**config.mk**
```make
export PLATFORM = asap7
export DESIGN_NAME = ahb_resp_mux
export DESIGN_NICKNAME = d
export VERILOG_FILES = /design/src/rtl/ahb_pkg.sv /design/src/rtl/ahb_default_slave.sv /design/src/rtl/ahb_resp_mux.sv
export SDC_FILE = /design/constraint.sdc
export NUM_CORES = 1
export LEC_CHECK = 0
export BUFFER_PORTS_ARGS = -buffer_cell BUFx2_ASAP7_75t_R
export CAP_MARGIN = 15
export CORE_MARGIN = 1
export CORE_UTILIZATION = 35
export CORNER = TC
export DETAILED_ROUTE_END_ITERATION = 7
export GPL_TIMING_DRIVEN = 0
export PLACE_DENSITY = 0.89
export SLEW_MARGIN = 40
export SYNTH_ARGS = -nofsm -noshare
export SYNTH_HDL_FRONTEND = slang
export SYNTH_HIERARCHICAL = 1
export SYNTH_MINIMUM_KEEP_SIZE = 0
export SYNTH_SLANG_ARGS = --single-unit
```
**constraint.sdc**
```tcl
# times in ps, capacitances in fF
create_clock -name i_hclk -period 240 [get_ports i_hclk]
set_clock_uncertainty 5 [all_clocks]
set_input_delay 24 -clock i_hclk [delete_from_list [all_inputs] [get_ports i_hclk]]
set_output_delay 24 -clock i_hclk [all_outputs]
set_load 1 [all_outputs]
```
**src/rtl/ahb_pkg.sv**
```systemverilog
// Shared AHB-Lite encodings for the response mux and its default slave:
// HTRANS/HRESP codes, data-phase slave index, default-slave FSM states.
package ahb_pkg;

    localparam logic [1:0] HTRANS_IDLE   = 2'b00;
    localparam logic [1:0] HTRANS_BUSY   = 2'b01;
    localparam logic [1:0] HTRANS_NONSEQ = 2'b10;
    localparam logic [1:0] HTRANS_SEQ    = 2'b11;

    localparam logic HRESP_OKAY  = 1'b0;
    localparam logic HRESP_ERROR = 1'b1;

    typedef enum logic [1:0] {
        SLV_ROM    = 2'd0,
        SLV_RAM    = 2'd1,
        SLV_BRIDGE = 2'd2,
        SLV_DEF    = 2'd3
    } slv_e;

    typedef enum logic [1:0] {
        DEF_IDLE = 2'd0,
        DEF_ERR1 = 2'd1,
        DEF_ERR2 = 2'd2
    } def_state_e;

    // Non-one-hot selects resolve rom > ram > bridge; anything else is unmapped.
    function automatic slv_e resolve_sel(input logic rom, input logic ram, input logic bridge);
        if (rom)         return SLV_ROM;
        else if (ram)    return SLV_RAM;
        else if (bridge) return SLV_BRIDGE;
        else             return SLV_DEF;
    endfunction

    function automatic logic is_transfer(input logic [1:0] htrans);
        return (htrans != HTRANS_IDLE) && (htrans != HTRANS_BUSY);
    endfunction

endpackage

```
**src/rtl/ahb_default_slave.sv**
```systemverilog
// Default slave for unmapped addresses: answers every accepted NONSEQ/SEQ
// with the two-cycle AHB ERROR response; IDLE/BUSY get a zero-wait OKAY.
module ahb_default_slave
    import ahb_pkg::*;
(
    input  logic       hclk_i,
    input  logic       hreset_i,
    input  logic       hsel_i,
    input  logic [1:0] htrans_i,
    input  logic       hready_i,
    output logic       hreadyout_o,
    output logic       hresp_o
);

    def_state_e state_q, state_d;
    logic       accept;

    assign accept = hsel_i && is_transfer(htrans_i) && hready_i;

    // NOTE: sequential state uses non-blocking assignments so every flop samples pre-edge values.
    always_ff @(posedge hclk_i) begin
        if (hreset_i) state_q <= DEF_IDLE;
        else          state_q <= state_d;
    end

    // NOTE: every output gets a default first so no path through the case infers a latch.
    always_comb begin
        state_d     = state_q;
        hreadyout_o = 1'b1;
        hresp_o     = HRESP_OKAY;
        case (state_q)
            DEF_IDLE: begin
                if (accept) state_d = DEF_ERR1;
            end
            DEF_ERR1: begin
                hreadyout_o = 1'b0;
                hresp_o     = HRESP_ERROR;
                state_d     = DEF_ERR2;
            end
            DEF_ERR2: begin
                hresp_o = HRESP_ERROR;
                state_d = accept ? DEF_ERR1 : DEF_IDLE;
            end
            default: state_d = DEF_IDLE;
        endcase
    end

endmodule

```
**src/rtl/ahb_resp_mux.sv**
```systemverilog
// AHB-Lite response mux: registers the address-phase select and steers the data-phase
// HRDATA/HREADY/HRESP back to the master. Optional ERROR counter under AHB_RESP_ERRCNT_EN.
module ahb_resp_mux
    import ahb_pkg::*;
#(
    parameter int DATA_W = 32,
    parameter int CNT_W  = 16
) (
    input  logic              i_hclk,
    input  logic              i_hreset,
    input  logic              i_hsel_rom,
    input  logic              i_hsel_ram,
    input  logic              i_hsel_bridge,
    input  logic              i_hsel_def,
    input  logic [1:0]        i_htrans,
    input  logic [DATA_W-1:0] i_hrdata_rom,
    input  logic [DATA_W-1:0] i_hrdata_ram,
    input  logic [DATA_W-1:0] i_hrdata_bridge,
    input  logic              i_hreadyout_rom,
    input  logic              i_hreadyout_ram,
    input  logic              i_hreadyout_bridge,
    input  logic              i_hresp_rom,
    input  logic              i_hresp_ram,
    input  logic              i_hresp_bridge,
    input  logic              i_err_clr,
    output logic [DATA_W-1:0] o_hrdata,
    output logic              o_hready,
    output logic              o_hresp,
    output logic [CNT_W-1:0]  o_err_cnt
);

    slv_e sel_addr, dsel_q, dsel_d;
    logic def_hreadyout, def_hresp;

    assign sel_addr = resolve_sel(i_hsel_rom, i_hsel_ram, i_hsel_bridge);

    // Address-phase select only advances on a completed transfer; wait states hold it.
    always_comb dsel_d = o_hready ? sel_addr : dsel_q;

    always_ff @(posedge i_hclk) begin
        if (i_hreset) dsel_q <= SLV_DEF;
        else          dsel_q <= dsel_d;
    end

    ahb_default_slave u_default_slave (
        .hclk_i      (i_hclk),
        .hreset_i    (i_hreset),
        .hsel_i      (i_hsel_def && (sel_addr == SLV_DEF)),
        .htrans_i    (i_htrans),
        .hready_i    (o_hready),
        .hreadyout_o (def_hreadyout),
        .hresp_o     (def_hresp)
    );

    always_comb begin
        o_hrdata = '0;
        o_hready = def_hreadyout;
        o_hresp  = def_hresp;
        case (dsel_q)
            SLV_ROM: begin
                o_hrdata = i_hrdata_rom;
                o_hready = i_hreadyout_rom;
                o_hresp  = i_hresp_rom;
            end
            SLV_RAM: begin
                o_hrdata = i_hrdata_ram;
                o_hready = i_hreadyout_ram;
                o_hresp  = i_hresp_ram;
            end
            SLV_BRIDGE: begin
                o_hrdata = i_hrdata_bridge;
                o_hready = i_hreadyout_bridge;
                o_hresp  = i_hresp_bridge;
            end
            default: ;
        endcase
    end

`ifdef AHB_RESP_ERRCNT_EN
    logic [CNT_W-1:0] err_cnt_q, err_cnt_d;

    // Counts the final (HREADY high) cycle of each ERROR response, saturating.
    always_comb begin
        err_cnt_d = err_cnt_q;
        if (i_err_clr)
            err_cnt_d = '0;
        else if (o_hready && o_hresp && (err_cnt_q != {CNT_W{1'b1}}))
            err_cnt_d = err_cnt_q + 1'b1;
    end

    always_ff @(posedge i_hclk) begin
        if (i_hreset) err_cnt_q <= '0;
        else          err_cnt_q <= err_cnt_d;
    end

    assign o_err_cnt = err_cnt_q;
`else
    logic unused_err_clr;
    assign unused_err_clr = i_err_clr;
    assign o_err_cnt      = '0;
`endif

endmodule
```
Word level (Yosys, flattened, before mapping)

Index checks and enable logic that the tools add are counted.

Input bits: 111
ROM bits: 0
Bits in registers: 4
Memory bits (writable): 0
Word-level logic and storage cells: 28
Output and inout bits: 50
Bits in latches: 0
Memories: 0

Divide/modulo/power cells: 0
Muxes and demuxes: 11
Bitwise operators: 0
Reductions and logical operators: 8
Shift-type cells: 0
Multiply operators: 0
Equality and inequality tests: 7
$add $sub $neg: 0
Magnitude comparators: 0

Operators with widths:

| operator           | count |
|---|---|
| $pmux 32 s3        | 1 |
| $eq 2x2->1 const B | 3 |
| $mux 2             | 3 |
| $pmux 1 s3         | 2 |
| $pmux 2 s3         | 1 |
| $eq 2x1->1 const B | 2 |
| $logic_and 1x1->1  | 4 |
| $logic_not 2->1    | 2 |
| $mux 1             | 4 |
| $ne 2x1->1 const B | 2 |
| $reduce_bool 2->1  | 1 |
| $reduce_or 2->1    | 1 |

Depth between registers and ports, before layout

Gate-level depths: netlist of the first run.

Depth in word-level cells: 9
Gate-level depth with buffers: 6
Gate-level depth less buffers: 6

Hierarchy

The synthesis of the first run kept the hierarchy.

By module, submodules not included:

| module            | seq. area each (um2) | area an instance (um2) | cells an instance | instances |
|---|---|---|---|---|
| ahb_resp_mux      | 0.583                | 15.222                 | 154               | 1 |
| ahb_default_slave | 0.583                | 1.327                  | 8                 | 1 |

Worst setup path before layout of the first run

OpenSTA, ideal clock, no wires.

Path type: register to register
Start point: register dsel_q[0]
End point: register u_default_slave.state_q[0]
Buffers on the path: 1
Data arrival time: 191.0 ps
Required time: 214.4 ps
Period minus slack after synthesis: 216.5 ps
Library setup time: 20.6 ps
Stages on the path, launching flop included: 5
Setup slack: 23.5 ps
Cell sequence: DFFHQNx1 > BUFx6f > OA211x2 > NOR2x2 > AND5x2

Longest elaborated chain between the ends: 5
Elaborated cells between the ends (all ways): 8
Classes of those cells: 3 x eq/ne; 3 x mux; 2 x reduce/logical

Ends and longest elaborated chain:

| what                                     | RTL line                | text |
|---|---|---|
| start: declaration                       | ahb_resp_mux.sv:32      | `slv_e sel_addr, dsel_q, dsel_d;` |
| start signal: assignment                 | ahb_resp_mux.sv:42      | `else dsel_q <= dsel_d;` |
| $eq 2x2->1, or another cell as far along | ahb_resp_mux.sv:59      | `case (dsel_q)` |
| $pmux 1 s3 *                             | ahb_resp_mux.sv:59      |  |
| named net o_hready                       | ahb_resp_mux.sv:27      | `output logic o_hready,` |
| $logic_and 1x1->1 *                      | ahb_default_slave.sv:18 | `assign accept = hsel_i && is_transfer(htrans_i) && hready_i;` |
| $mux 1                                   | ahb_default_slave.sv:42 | `state_d = accept ? DEF_ERR1 : DEF_IDLE;` |
| $pmux 2 s3                               | ahb_default_slave.sv:31 | `case (state_q)` |
| end signal: assignment                   | ahb_default_slave.sv:23 | `else state_q <= state_d;` |
| end: declaration                         | ahb_default_slave.sv:15 | `def_state_e state_q, state_d;` |

Mark *: on every way through the listed nets, which the timed path passes. The rest lies on a longest branch.
A chain may end at the register's enable or synchronous reset.

Worst setup path after layout of the first run

Start point: register dsel_q[0]
End point: output o_hrdata[10]

Longest elaborated chain between the ends: 2
Elaborated cells between the ends (all ways): 4
Classes of those cells: 2 x eq/ne; 1 x mux; 1 x reduce/logical

Ends and longest elaborated chain:

| what                                     | RTL line           | text |
|---|---|---|
| $eq 2x2->1, or another cell as far along | ahb_resp_mux.sv:59 |  |
| $pmux 32 s3 *                            | ahb_resp_mux.sv:59 |  |
| end: declaration                         | ahb_resp_mux.sv:26 | `output logic [DATA_W-1:0] o_hrdata,` |

Every way passes the cells marked *; elsewhere a longest branch is shown, timed or not.

==> results of run 1 <==
[power by group]
part | internal (uW) | switching [uW] | total (uW) | leakage (uW)
combinational | 124 | 70.3 | 195 | 0.0303
sequential | 21.7 | 0.837 | 22.6 | 0.000889
clock | 12.5 | 7.92 | 20.5 | 0.000205
[logic make-up (layout without fill, tap and decap cells)]
logic type / count (synthesis) / count (layout) / share of synthesized area
xor+xnor: 1 / 1 / 0.00969
other cells: 1 / 16 / 0.00264
buf+inv: 38 / 191 / 0.169
compound gates: 73 / 73 / 0.494
simple gates: 45 / 45 / 0.254
flops: 4 / 4 / 0.0705
[final cells by class]
class                   count  area [sq um]
well taps                  50          1.46
multi-input cells         119          12.8
plain buffers              30          3.02
repair buffers            150          11.6
fillers                   280          14.4
tie cells                  16         0.700
flip-flops and latches      4          1.17
clock buffers               3         0.219
inverters                   8         0.467
[repair_timing]
| action | in CTS | in global routing |
|---|---|---|
| setup buffers | 7 | 0 |
| cloned | 1 | 0 |
| setup endpoints to repair | 34 | 36 |
| gates resized for setup | 63 | 4 |
| pin swaps | 5 | 5 |
[cells in the final DEF, fill, tap and decap left out, drive strengths merged]
| cell type | count |
|---|---|
| AO211 | 1 |
| INV | 8 |
| NAND2 | 3 |
| XOR2 | 1 |
| AND3 | 2 |
| OA21 | 2 |
| DFFHQN | 4 |
| AND5 | 1 |
| NOR2 | 2 |
| AO21 | 35 |
| OR3 | 1 |
| OA211 | 2 |
| OR2 | 1 |
| BUF | 183 |
| TIELO | 16 |
| AND2 | 35 |
| OAI21 | 1 |
| AO22 | 32 |
[worst register-to-register path: stages (launching register included)]
cell	delay (ps)
DFFHQNx1	56
BUFx3	26
BUFx3	20
NAND2x1	8
OA211x2	41
NOR2x2	13
BUFx3	20
AND5x2	38
[layer usage]
| metal | share of wire | wire length, um | track usage | vias up |
|---|---|---|---|---|
| M3 | 0.40 | 258 | 0.174 | 204 |
| M2 | 0.30 | 194 | 0.182 | 974 |
| M5 | 0.15 | 95 | 0.0808 | 2 |
| M6 | 0 | 0 | 0 | 2 |
| M1 | - | - | - | 881 |
| M4 | 0.15 | 96 | 0.0481 | 93 |
| M7 | 0 | 0 | 0 | - |
[worst max path at each step]
| stage | start | to | slack [ps] | cells after the start |
|---|---|---|---|---|
| floorplan | dsel_q[0] | u_default_slave/state_q[0] | 23 | 4 |
| global placement | dsel_q[0] | o_hrdata[25] | -7 | 6 |
| detailed placement | dsel_q[0] | o_hrdata[26] | -8 | 6 |
| CTS | dsel_q[0] | o_hrdata[13] | -17 | 6 |
| global route | dsel_q[0] | o_hrdata[6] | -27 | 6 |
| finish | dsel_q[0] | o_hrdata[10] | -17 | 6 |
[cell usage after synthesis]
library cell	n	area [sq um]
AO21x1	34	2.97
NAND2x1	3	0.262
OA21x2	2	0.204
OR2x2	1	0.0875
BUFx2	24	1.75
BUFx6f	2	0.292
AO22x2	8	1.17
BUFx3	4	0.350
AO21x2	1	0.102
OAI21x1	1	0.117
AND5x2	1	0.292
AO211x2	1	0.233
NOR2x1	1	0.0875
INVx2	4	0.233
AND3x1	2	0.175
OR3x1	1	0.0875
XOR2x2	1	0.160
TIELOx1	1	0.0437
DFFHQNx1	4	1.17
AND2x2	35	3.06
NOR2x2	1	0.146
AO22x1	24	3.15
INVx1	4	0.175
OA211x2	2	0.233
[state kept, by name (all words and copies together) (netlist names)]
register / flops
u_default_slave/state_q: 2
dsel_q: 2
[per-stage QoR]
| step | std cells | hold slack [ps] | total power (uW) |
|---|---|---|---|
| after floorplan | 177 | 26.1 | 123 |
| after global placement | 369 | 47.8 | 187 |
| after detailed placement | 369 | 48.5 | 189 |
| after CTS | 380 | 10.8 | 237 |
| after global routing | 380 | 8.65 | 248 |
| final | 380 | 10.7 | 238 |
==> flow_metrics.tcl, run 1 <==
set metrics [dict create \
    crit_family "buffers and inverters" \
    globalplace.congestion 0.538 \
    fin_crit_sh 1.07 \
    die_h_um 8.88 \
    r2r_end "u_default_slave/state_q[0]" \
    final_core_util 0.686 \
    seq_area_frac_synth 0.0705 \
    cp_common_cell "BUFx3" \
    gr-total-overflow 0 \
    netlist_instances 162 \
    cp_data_arrival_time_ps 228 \
    syn_to_final_growth_pct 90.4 \
    yosysUniqueCellTypes 24 \
    crit_path_max_incr_delay_ps 55 \
    violations "setup timing" \
    dpl_cell_area_sq_um 29.0 \
    drt-total-wl_um 645 \
    cap_violations 0 \
    final_cell_area_sq_um 31.5 \
    slew_headroom 0.861 \
    drc_errors 0 \
    r2r-start "dsel_q[0]" \
    firstDrtPassIters 3 \
    cpMaxStageDelayCell "DFFHQNx1" \
    grtUsageTotal 0.0978 \
    die_w_um 8.88 \
    dp.final_hpwl_um 558 \
    cts_tree "built" \
    grt_max_degree 11 \
    cts_hold_buffers 0 \
    numPortBuffers 142 \
    grt_pass1_wl_um 989 \
    ys_ff_latch 4 \
    clock_sinks 4 \
    ant_nets 0 \
    n_antenna_cell 0 \
    ys_warn_count 33 \
    dp_slack_ps -8.21 \
    fin_nets 443 \
    ctsHtreeMaxLevel 1 \
    path_cells "BUFx3 -> BUFx6f -> AND2x2 -> AO21x1 -> AO22x1 -> BUFx3" \
    syn_area_sq_um 16.5 \
    routed_via_density 5.67 \
    first_global_vias 2301 \
    fmax_mhz 3890 \
    finalSetupViolations 33 \
    drt_iter0_drc 40 \
    tns_ps -469 \
    cts_max_path_buffers 2 \
    worstMarginPinSlew_ps 44.4 \
    end_kind "primary output" \
    criticalPathCategory "flop to primary output" \
    worst_setup_path_start_kind "flop" \
    row_count 25 \
    p_leak_uw 0.0314 \
    root_buffer "BUFx2" \
    ir_worst_vdd_mv 1.51 \
    layout-drive-gt1-share 0.730 \
    core_area_sq_um 45.9 \
    syn_area_per_cell_sq_um 0.102 \
    dieArea_sq_um 78.8 \
    reg2regPathDepth 7 \
    worst_slack_ps -17.1 \
    clk_latency_ps 35 \
    clkSlewWorstSetupHoldPaths_ps 10 \
    fin_crit_ps 257 \
    power_density_nw_per_um2 7550 \
    cts_inserted_buffers 3 \
    cp_data_required_time_ps 211 \
    crit_fanout 10 \
    drv_slew 0 \
    wl_per_cell_um 1.70 \
    vias 2156 \
    start_util 0.360 \
    hold_depth 2 \
    min_from "i_hreset" \
    status "finished with violations" \
    holdPathEnd "dsel_q[1]" \
    hold_path.class "primary input to flop" \
    io_pins 161 \
    path_buf_inv 3 \
    rrSetupSlack_ps -2 \
    rsz0062_at_grt "yes" \
    hold_viol_final 0 \
]
Power figures use the tool's default switching activity.
==> run 2, diff against run 1 <==
--- a/config.mk
+++ b/config.mk
@@ -19,3 +19,4 @@
 export SYNTH_HIERARCHICAL = 1
 export SYNTH_MINIMUM_KEEP_SIZE = 0
 export SYNTH_SLANG_ARGS = --single-unit
+export TNS_END_PERCENT = 50
==> run 2 against run 1 <==
Effect of this change: the run still ends with setup timing unresolved; non-clock buffer count is 3 lower; combinational power is 2% lower; critical endpoint is now o_hrdata[28]; sequential power hardly changed.
==> flow_metrics.tcl, run 2 (synthesis gave the netlist of run 1 again) <==
set metrics [dict create \
    start_util 0.360 \
    gr-total-overflow 0 \
    cp_data_arrival_time_ps 228 \
    clkSlewWorstSetupHoldPaths_ps 9 \
    cts_inserted_buffers 3 \
    grt_pass1_wl_um 981 \
    dieArea_sq_um 78.8 \
    dp_slack_ps -8.21 \
    cap_violations 0 \
    hold_viol_final 0 \
    status "finished with violations" \
    hold_depth 2 \
    p_leak_uw 0.0307 \
    grt_max_degree 11 \
    grtUsageTotal 0.0969 \
    fin_crit_sh 1.07 \
    end_kind "primary output" \
    finalSetupViolations 33 \
    netSwitchingFraction 0.333 \
    multi_input_area_sq_um 12.8 \
    power_frac_comb 0.817 \
    hold_path.class "primary input to flop" \
    mostFrequentLayoutCells "133 x BUFx2, 36 x BUFx3, 34 x AO21x1" \
    drt-total-wl_um 640 \
    globalplace.congestion 0.538 \
    root_buffer "BUFx2" \
    die_h_um 8.88 \
    ir_worst_vdd_mv 1.49 \
    violations "setup timing" \
    vias 2150 \
    numPortBuffers 142 \
    drc_errors 0 \
    ant_nets 0 \
    cts_max_path_buffers 2 \
    rsz0062_at_grt "yes" \
    layout-drive-gt1-share 0.725 \
    power_density_nw_per_um2 7500 \
    n_antenna_cell 0 \
    worstMarginPinSlew_ps 44.6 \
    slew_headroom 0.861 \
    area.sequential_sq_um 1.17 \
    row_count 25 \
    criticalPathCategory "flop to primary output" \
    ctsHtreeMaxLevel 1 \
    routed_via_density 5.70 \
    final_common_cell "BUFx2" \
    p_seq_frac 0.097 \
    reg2regPathDepth 7 \
    die_w_um 8.88 \
    fin_nets 440 \
    syn_to_final_growth_pct 88.1 \
    switchingPower_uw 77.8 \
    p_int_uw 156 \
    drv_slew 0 \
    fillers 285 \
    dp.final_hpwl_um 558 \
    clk_latency_ps 34 \
    first_global_vias 2285 \
    drt_iter0_drc 32 \
    clock_sinks 4 \
    fin_crit_ps 257 \
    cts_tree "built" \
    wl_per_cell_um 1.70 \
    core_area_sq_um 45.9 \
    worst_setup_path_start_kind "flop" \
    crit_fanout 10 \
    fmax_mhz 3900 \
    io_pins 161 \
    firstDrtPassIters 4 \
    largestRegisters "dsel_q (2), u_default_slave/state_q (2)" \
    clkPwrFrac 0.087 \
    power_uw 233 \
    worst_slack_ps -16.7 \
    cp_data_required_time_ps 211 \
]
==> run 2: path summary, 6_finish.rpt <==
path | startpoint | to | slack, ps
setup reg to reg | dsel_q[0] | dsel_q[0] | 7
hold reg to reg | u_default_slave/state_q[1] | u_default_slave/state_q[1] | 58
hold / removal | i_hreset | dsel_q[1] | 11
setup / recovery | dsel_q[0] | o_hrdata[28] | -17
==> run 2: repair_timing <==
item / 4_1_cts / 5_1_grt
setup endpoints to repair: 34 / 35
endpoints found under the hold margin: 0 / 0
pin swaps: 2 / 3
resized for setup: 51 / 11
setup buffers: 5 / 0
hold buffers: 0 / 0
==> run 2: routing by layer <==
layer,track usage,vias up,wire [um]
M7,0,-,0
M4,0.0481,93,99
M6,0,2,0
M1,-,875,-
M2,0.181,960,186
M3,0.171,216,256
M5,0.0808,4,96
==> run 2: worst max-delay path, cell delays in order (launching register included) <==
cell	delay (ps)
DFFHQNx1	55
BUFx6f	29
BUFx12f	21
AND2x2	20
AO21x1	21
AO22x2	26
BUFx3	18
==> run 2: power by group through the flow <==
stage                     sequential [uW]  clock (uW)  combinational [uW]
after floorplan                      23.5           0                99.0
after global routing                 22.7        22.1                 199
final                                22.6        20.2                 191
after CTS                            22.6        20.5                 187
after detailed placement             23.8           0                 165
after global placement               23.7           0                 163
==> run 2: cell type report <==
class	count	share of cell area
tap	50	0.0468
sequential	4	0.0375
multi-input combinational	119	0.410
tie	16	0.0225
timing repair buffer	147	0.365
clock buffer	3	0.00703
buffer	30	0.0956
inverter	8	0.0150
==> run 2: through the flow <==
stage | instance area [sq um] | hold slack [ps] | setup TNS (ps) | utilization | std cells
floorplan | 17.2 | 26.1 | 0 | - | 177
global placement | 29.0 | 47.8 | -129 | 0.632 | 369
detailed placement | 29.0 | 48.5 | -154 | 0.632 | 369
CTS | 30.8 | 10.8 | -470 | 0.670 | 377
global route | 31.1 | 9.74 | -756 | 0.678 | 377
finish | 31.1 | 11.2 | -454 | 0.678 | 377
==> run 3, diff against run 2 <==
--- a/config.mk
+++ b/config.mk
@@ -5,7 +5,7 @@
 export SDC_FILE = /design/constraint.sdc
 export NUM_CORES = 1
 export LEC_CHECK = 0
-export BUFFER_PORTS_ARGS = -buffer_cell BUFx2_ASAP7_75t_R
+export BUFFER_PORTS_ARGS = -buffer_cell BUFx4_ASAP7_75t_R
 export CAP_MARGIN = 15
 export CORE_MARGIN = 1
 export CORE_UTILIZATION = 35
@@ -13,6 +13,7 @@
 export DETAILED_ROUTE_END_ITERATION = 7
 export GPL_TIMING_DRIVEN = 0
 export PLACE_DENSITY = 0.89
+export SKIP_LAST_GASP = 1
 export SLEW_MARGIN = 40
 export SYNTH_ARGS = -nofsm -noshare
 export SYNTH_HDL_FRONTEND = slang
==> run 3 against run 2 <==
Effect of this change: the run still ends with setup timing unresolved; final area increased by 14%; register-to-register slack worse by 16 ps; die area unchanged; first-iteration DRC count is 19% lower; count of clock-buffer cells in the layout unchanged; critical path type unchanged; largest power group unchanged.
==> flow_metrics.tcl, run 3 (synthesis gave the netlist of run 1 again) <==
set metrics [dict create \
    status "finished with violations" \
    violations "setup timing" \
    wl_per_cell_um 1.79 \
    final_cells 381 \
    path_cells "BUFx6f -> BUFx12f -> AND2x2 -> AO21x1 -> AO22x2 -> BUFx4" \
    drt_iter0_drc 26 \
    worst_setup_path_start_kind "flop" \
    cpMaxStageDelayCell "DFFHQNx1" \
    cts_tree "built" \
    clock_sinks 4 \
    holdPathEnd "dsel_q[1]" \
    crit_fanout 10 \
    hold_depth 2 \
    min_from "i_hreset" \
    fin_crit_sh 1.09 \
    vias 2181 \
    dieArea_sq_um 78.8 \
    layout-drive-gt1-share 0.731 \
    largestRegisters "dsel_q (2), u_default_slave/state_q (2)" \
    rrSetupSlack_ps -9 \
    numPortBuffers 142 \
    core_area_sq_um 45.9 \
    dp_cells 369 \
    die_h_um 8.88 \
    start_util 0.360 \
    end_kind "primary output" \
    hold_viol_final 0 \
    dp.final_hpwl_um 579 \
    clkSlewWorstSetupHoldPaths_ps 9 \
    ctsHtreeMaxLevel 1 \
    wl_m2_um 215 \
    hold_path.class "primary input to flop" \
    cp_data_arrival_time_ps 232 \
    dr_wl_m3_um 281 \
    final_core_util 0.771 \
    cts_max_path_buffers 2 \
    criticalPathCategory "flop to primary output" \
    root_buffer "BUFx2" \
    multi_input_area_sq_um 12.7 \
    finalSetupViolations 36 \
    slew_headroom 0.859 \
    rsz0062_at_grt "yes" \
    gr-total-overflow 0 \
    power_density_nw_per_um2 7480 \
    final_common_cell "BUFx4" \
    cp_data_required_time_ps 211 \
    io_pins 161 \
    routed_via_density 5.72 \
    fin_nets 444 \
    p_leak_uw 0.0380 \
    path_buf_inv 3 \
    drt-total-wl_um 682 \
    cts_inserted_buffers 3 \
    tns_ps -612 \
    area.sequential_sq_um 1.17 \
    globalplace.congestion 0.549 \
    fin_crit_ps 261 \
    die_w_um 8.88 \
    r2r-start "dsel_q[0]" \
    fillers 274 \
    first_global_vias 2239 \
    crit_path_max_incr_delay_ps 55 \
    ant_nets 0 \
    worst_slack_ps -20.7 \
    worstMarginPinSlew_ps 45.0 \
    clk_latency_ps 35 \
    grt_max_degree 11 \
    r2r_end "u_default_slave/state_q[0]" \
    mostFrequentLayoutCells "120 x BUFx4, 34 x AO21x1, 33 x AND2x2" \
    reg2regPathDepth 7 \
    wl_m4_um 94 \
    row_count 25 \
    cap_violations 0 \
    grtUsageTotal 0.103 \
    drc_errors 0 \
    crit_family "buffers and inverters" \
    firstDrtPassIters 2 \
    grt_pass1_wl_um 1010 \
    syn_to_final_growth_pct 114 \
    ir_worst_vdd_mv 2.18 \
    fmax_mhz 3840 \
    drv_slew 0 \
    power_uw 265 \
    n_antenna_cell 0 \
]
==> run 3: cell types whose count changed in the layout (fill, tap and decap cells not counted), moves of 2 or more <==
cell	delta
AND2x4	-2
BUFx2	-110
BUFx4f	+21
BUFx3	-29
AND2x2	+2
BUFx6f	+2
BUFx4	+120
==> run 3: worst register-to-register path, stage delays in order (launching register included) <==
cell      delay (ps)
DFFHQNx1          56
BUFx3             30
BUFx6f            21
NAND2x1            9
OA211x2           43
NOR2x2            13
BUFx3             20
AND5x2            39
==> run 3: how the worst max path moves through the flow <==
stage / cells after the start / slack (ps) / to / from
global placement: 6 / -12 / o_hrdata[25] / dsel_q[0]
floorplan: 4 / 23 / u_default_slave/state_q[0] / dsel_q[0]
global route: 6 / -27 / o_hready / dsel_q[0]
detailed placement: 6 / -12 / o_hrdata[25] / dsel_q[0]
CTS: 6 / -19 / o_hrdata[12] / dsel_q[0]
finish: 6 / -21 / o_hrdata[25] / dsel_q[0]
==> run 3: what timing repair did <==
action                                  4_1_cts  5_1_grt
pin swaps                                     3        2
cloned                                        2        0
endpoints found under the setup margin       34       37
setup buffers                                 7        0
resized for setup                            45        9
hold buffers                                  0        0
==> run 3: cell type report <==
cell class              count  share of cell area
well taps                  50              0.0412
flip-flops and latches      4              0.0329
multi-input cells         119               0.358
inverters                   8              0.0123
plain buffers              30              0.0823
repair buffers            151               0.448
tie cells                  16              0.0198
clock buffers               3             0.00617
==> run 3: routing by layer <==
metal / GRT usage / vias to the layer above
M7: 0 / -
M6: 0 / 2
M5: 0.0714 / 2
M4: 0.0476 / 96
M3: 0.194 / 212
M2: 0.196 / 986
M1: - / 883
==> run 3: power by group <==
group	internal, uW	leakage, uW	switching (uW)	total, uW
clock	12.5	0.000205	7.80	20.3
combinational	150	0.0369	72.1	222
sequential	21.7	0.000889	0.822	22.6
==> run 3: stage by stage <==
stage	hold slack [ps]	area, sq um	worst slack [ps]
2_1_floorplan	26.1	17.2	23.5
3_3_place_gp	53.4	33.2	-11.6
3_5_place_dp	53.7	33.2	-11.8
4_1_cts	16.3	35.2	-19.4
5_1_grt	15.7	35.4	-27.0
6_report	16.6	35.4	-20.7
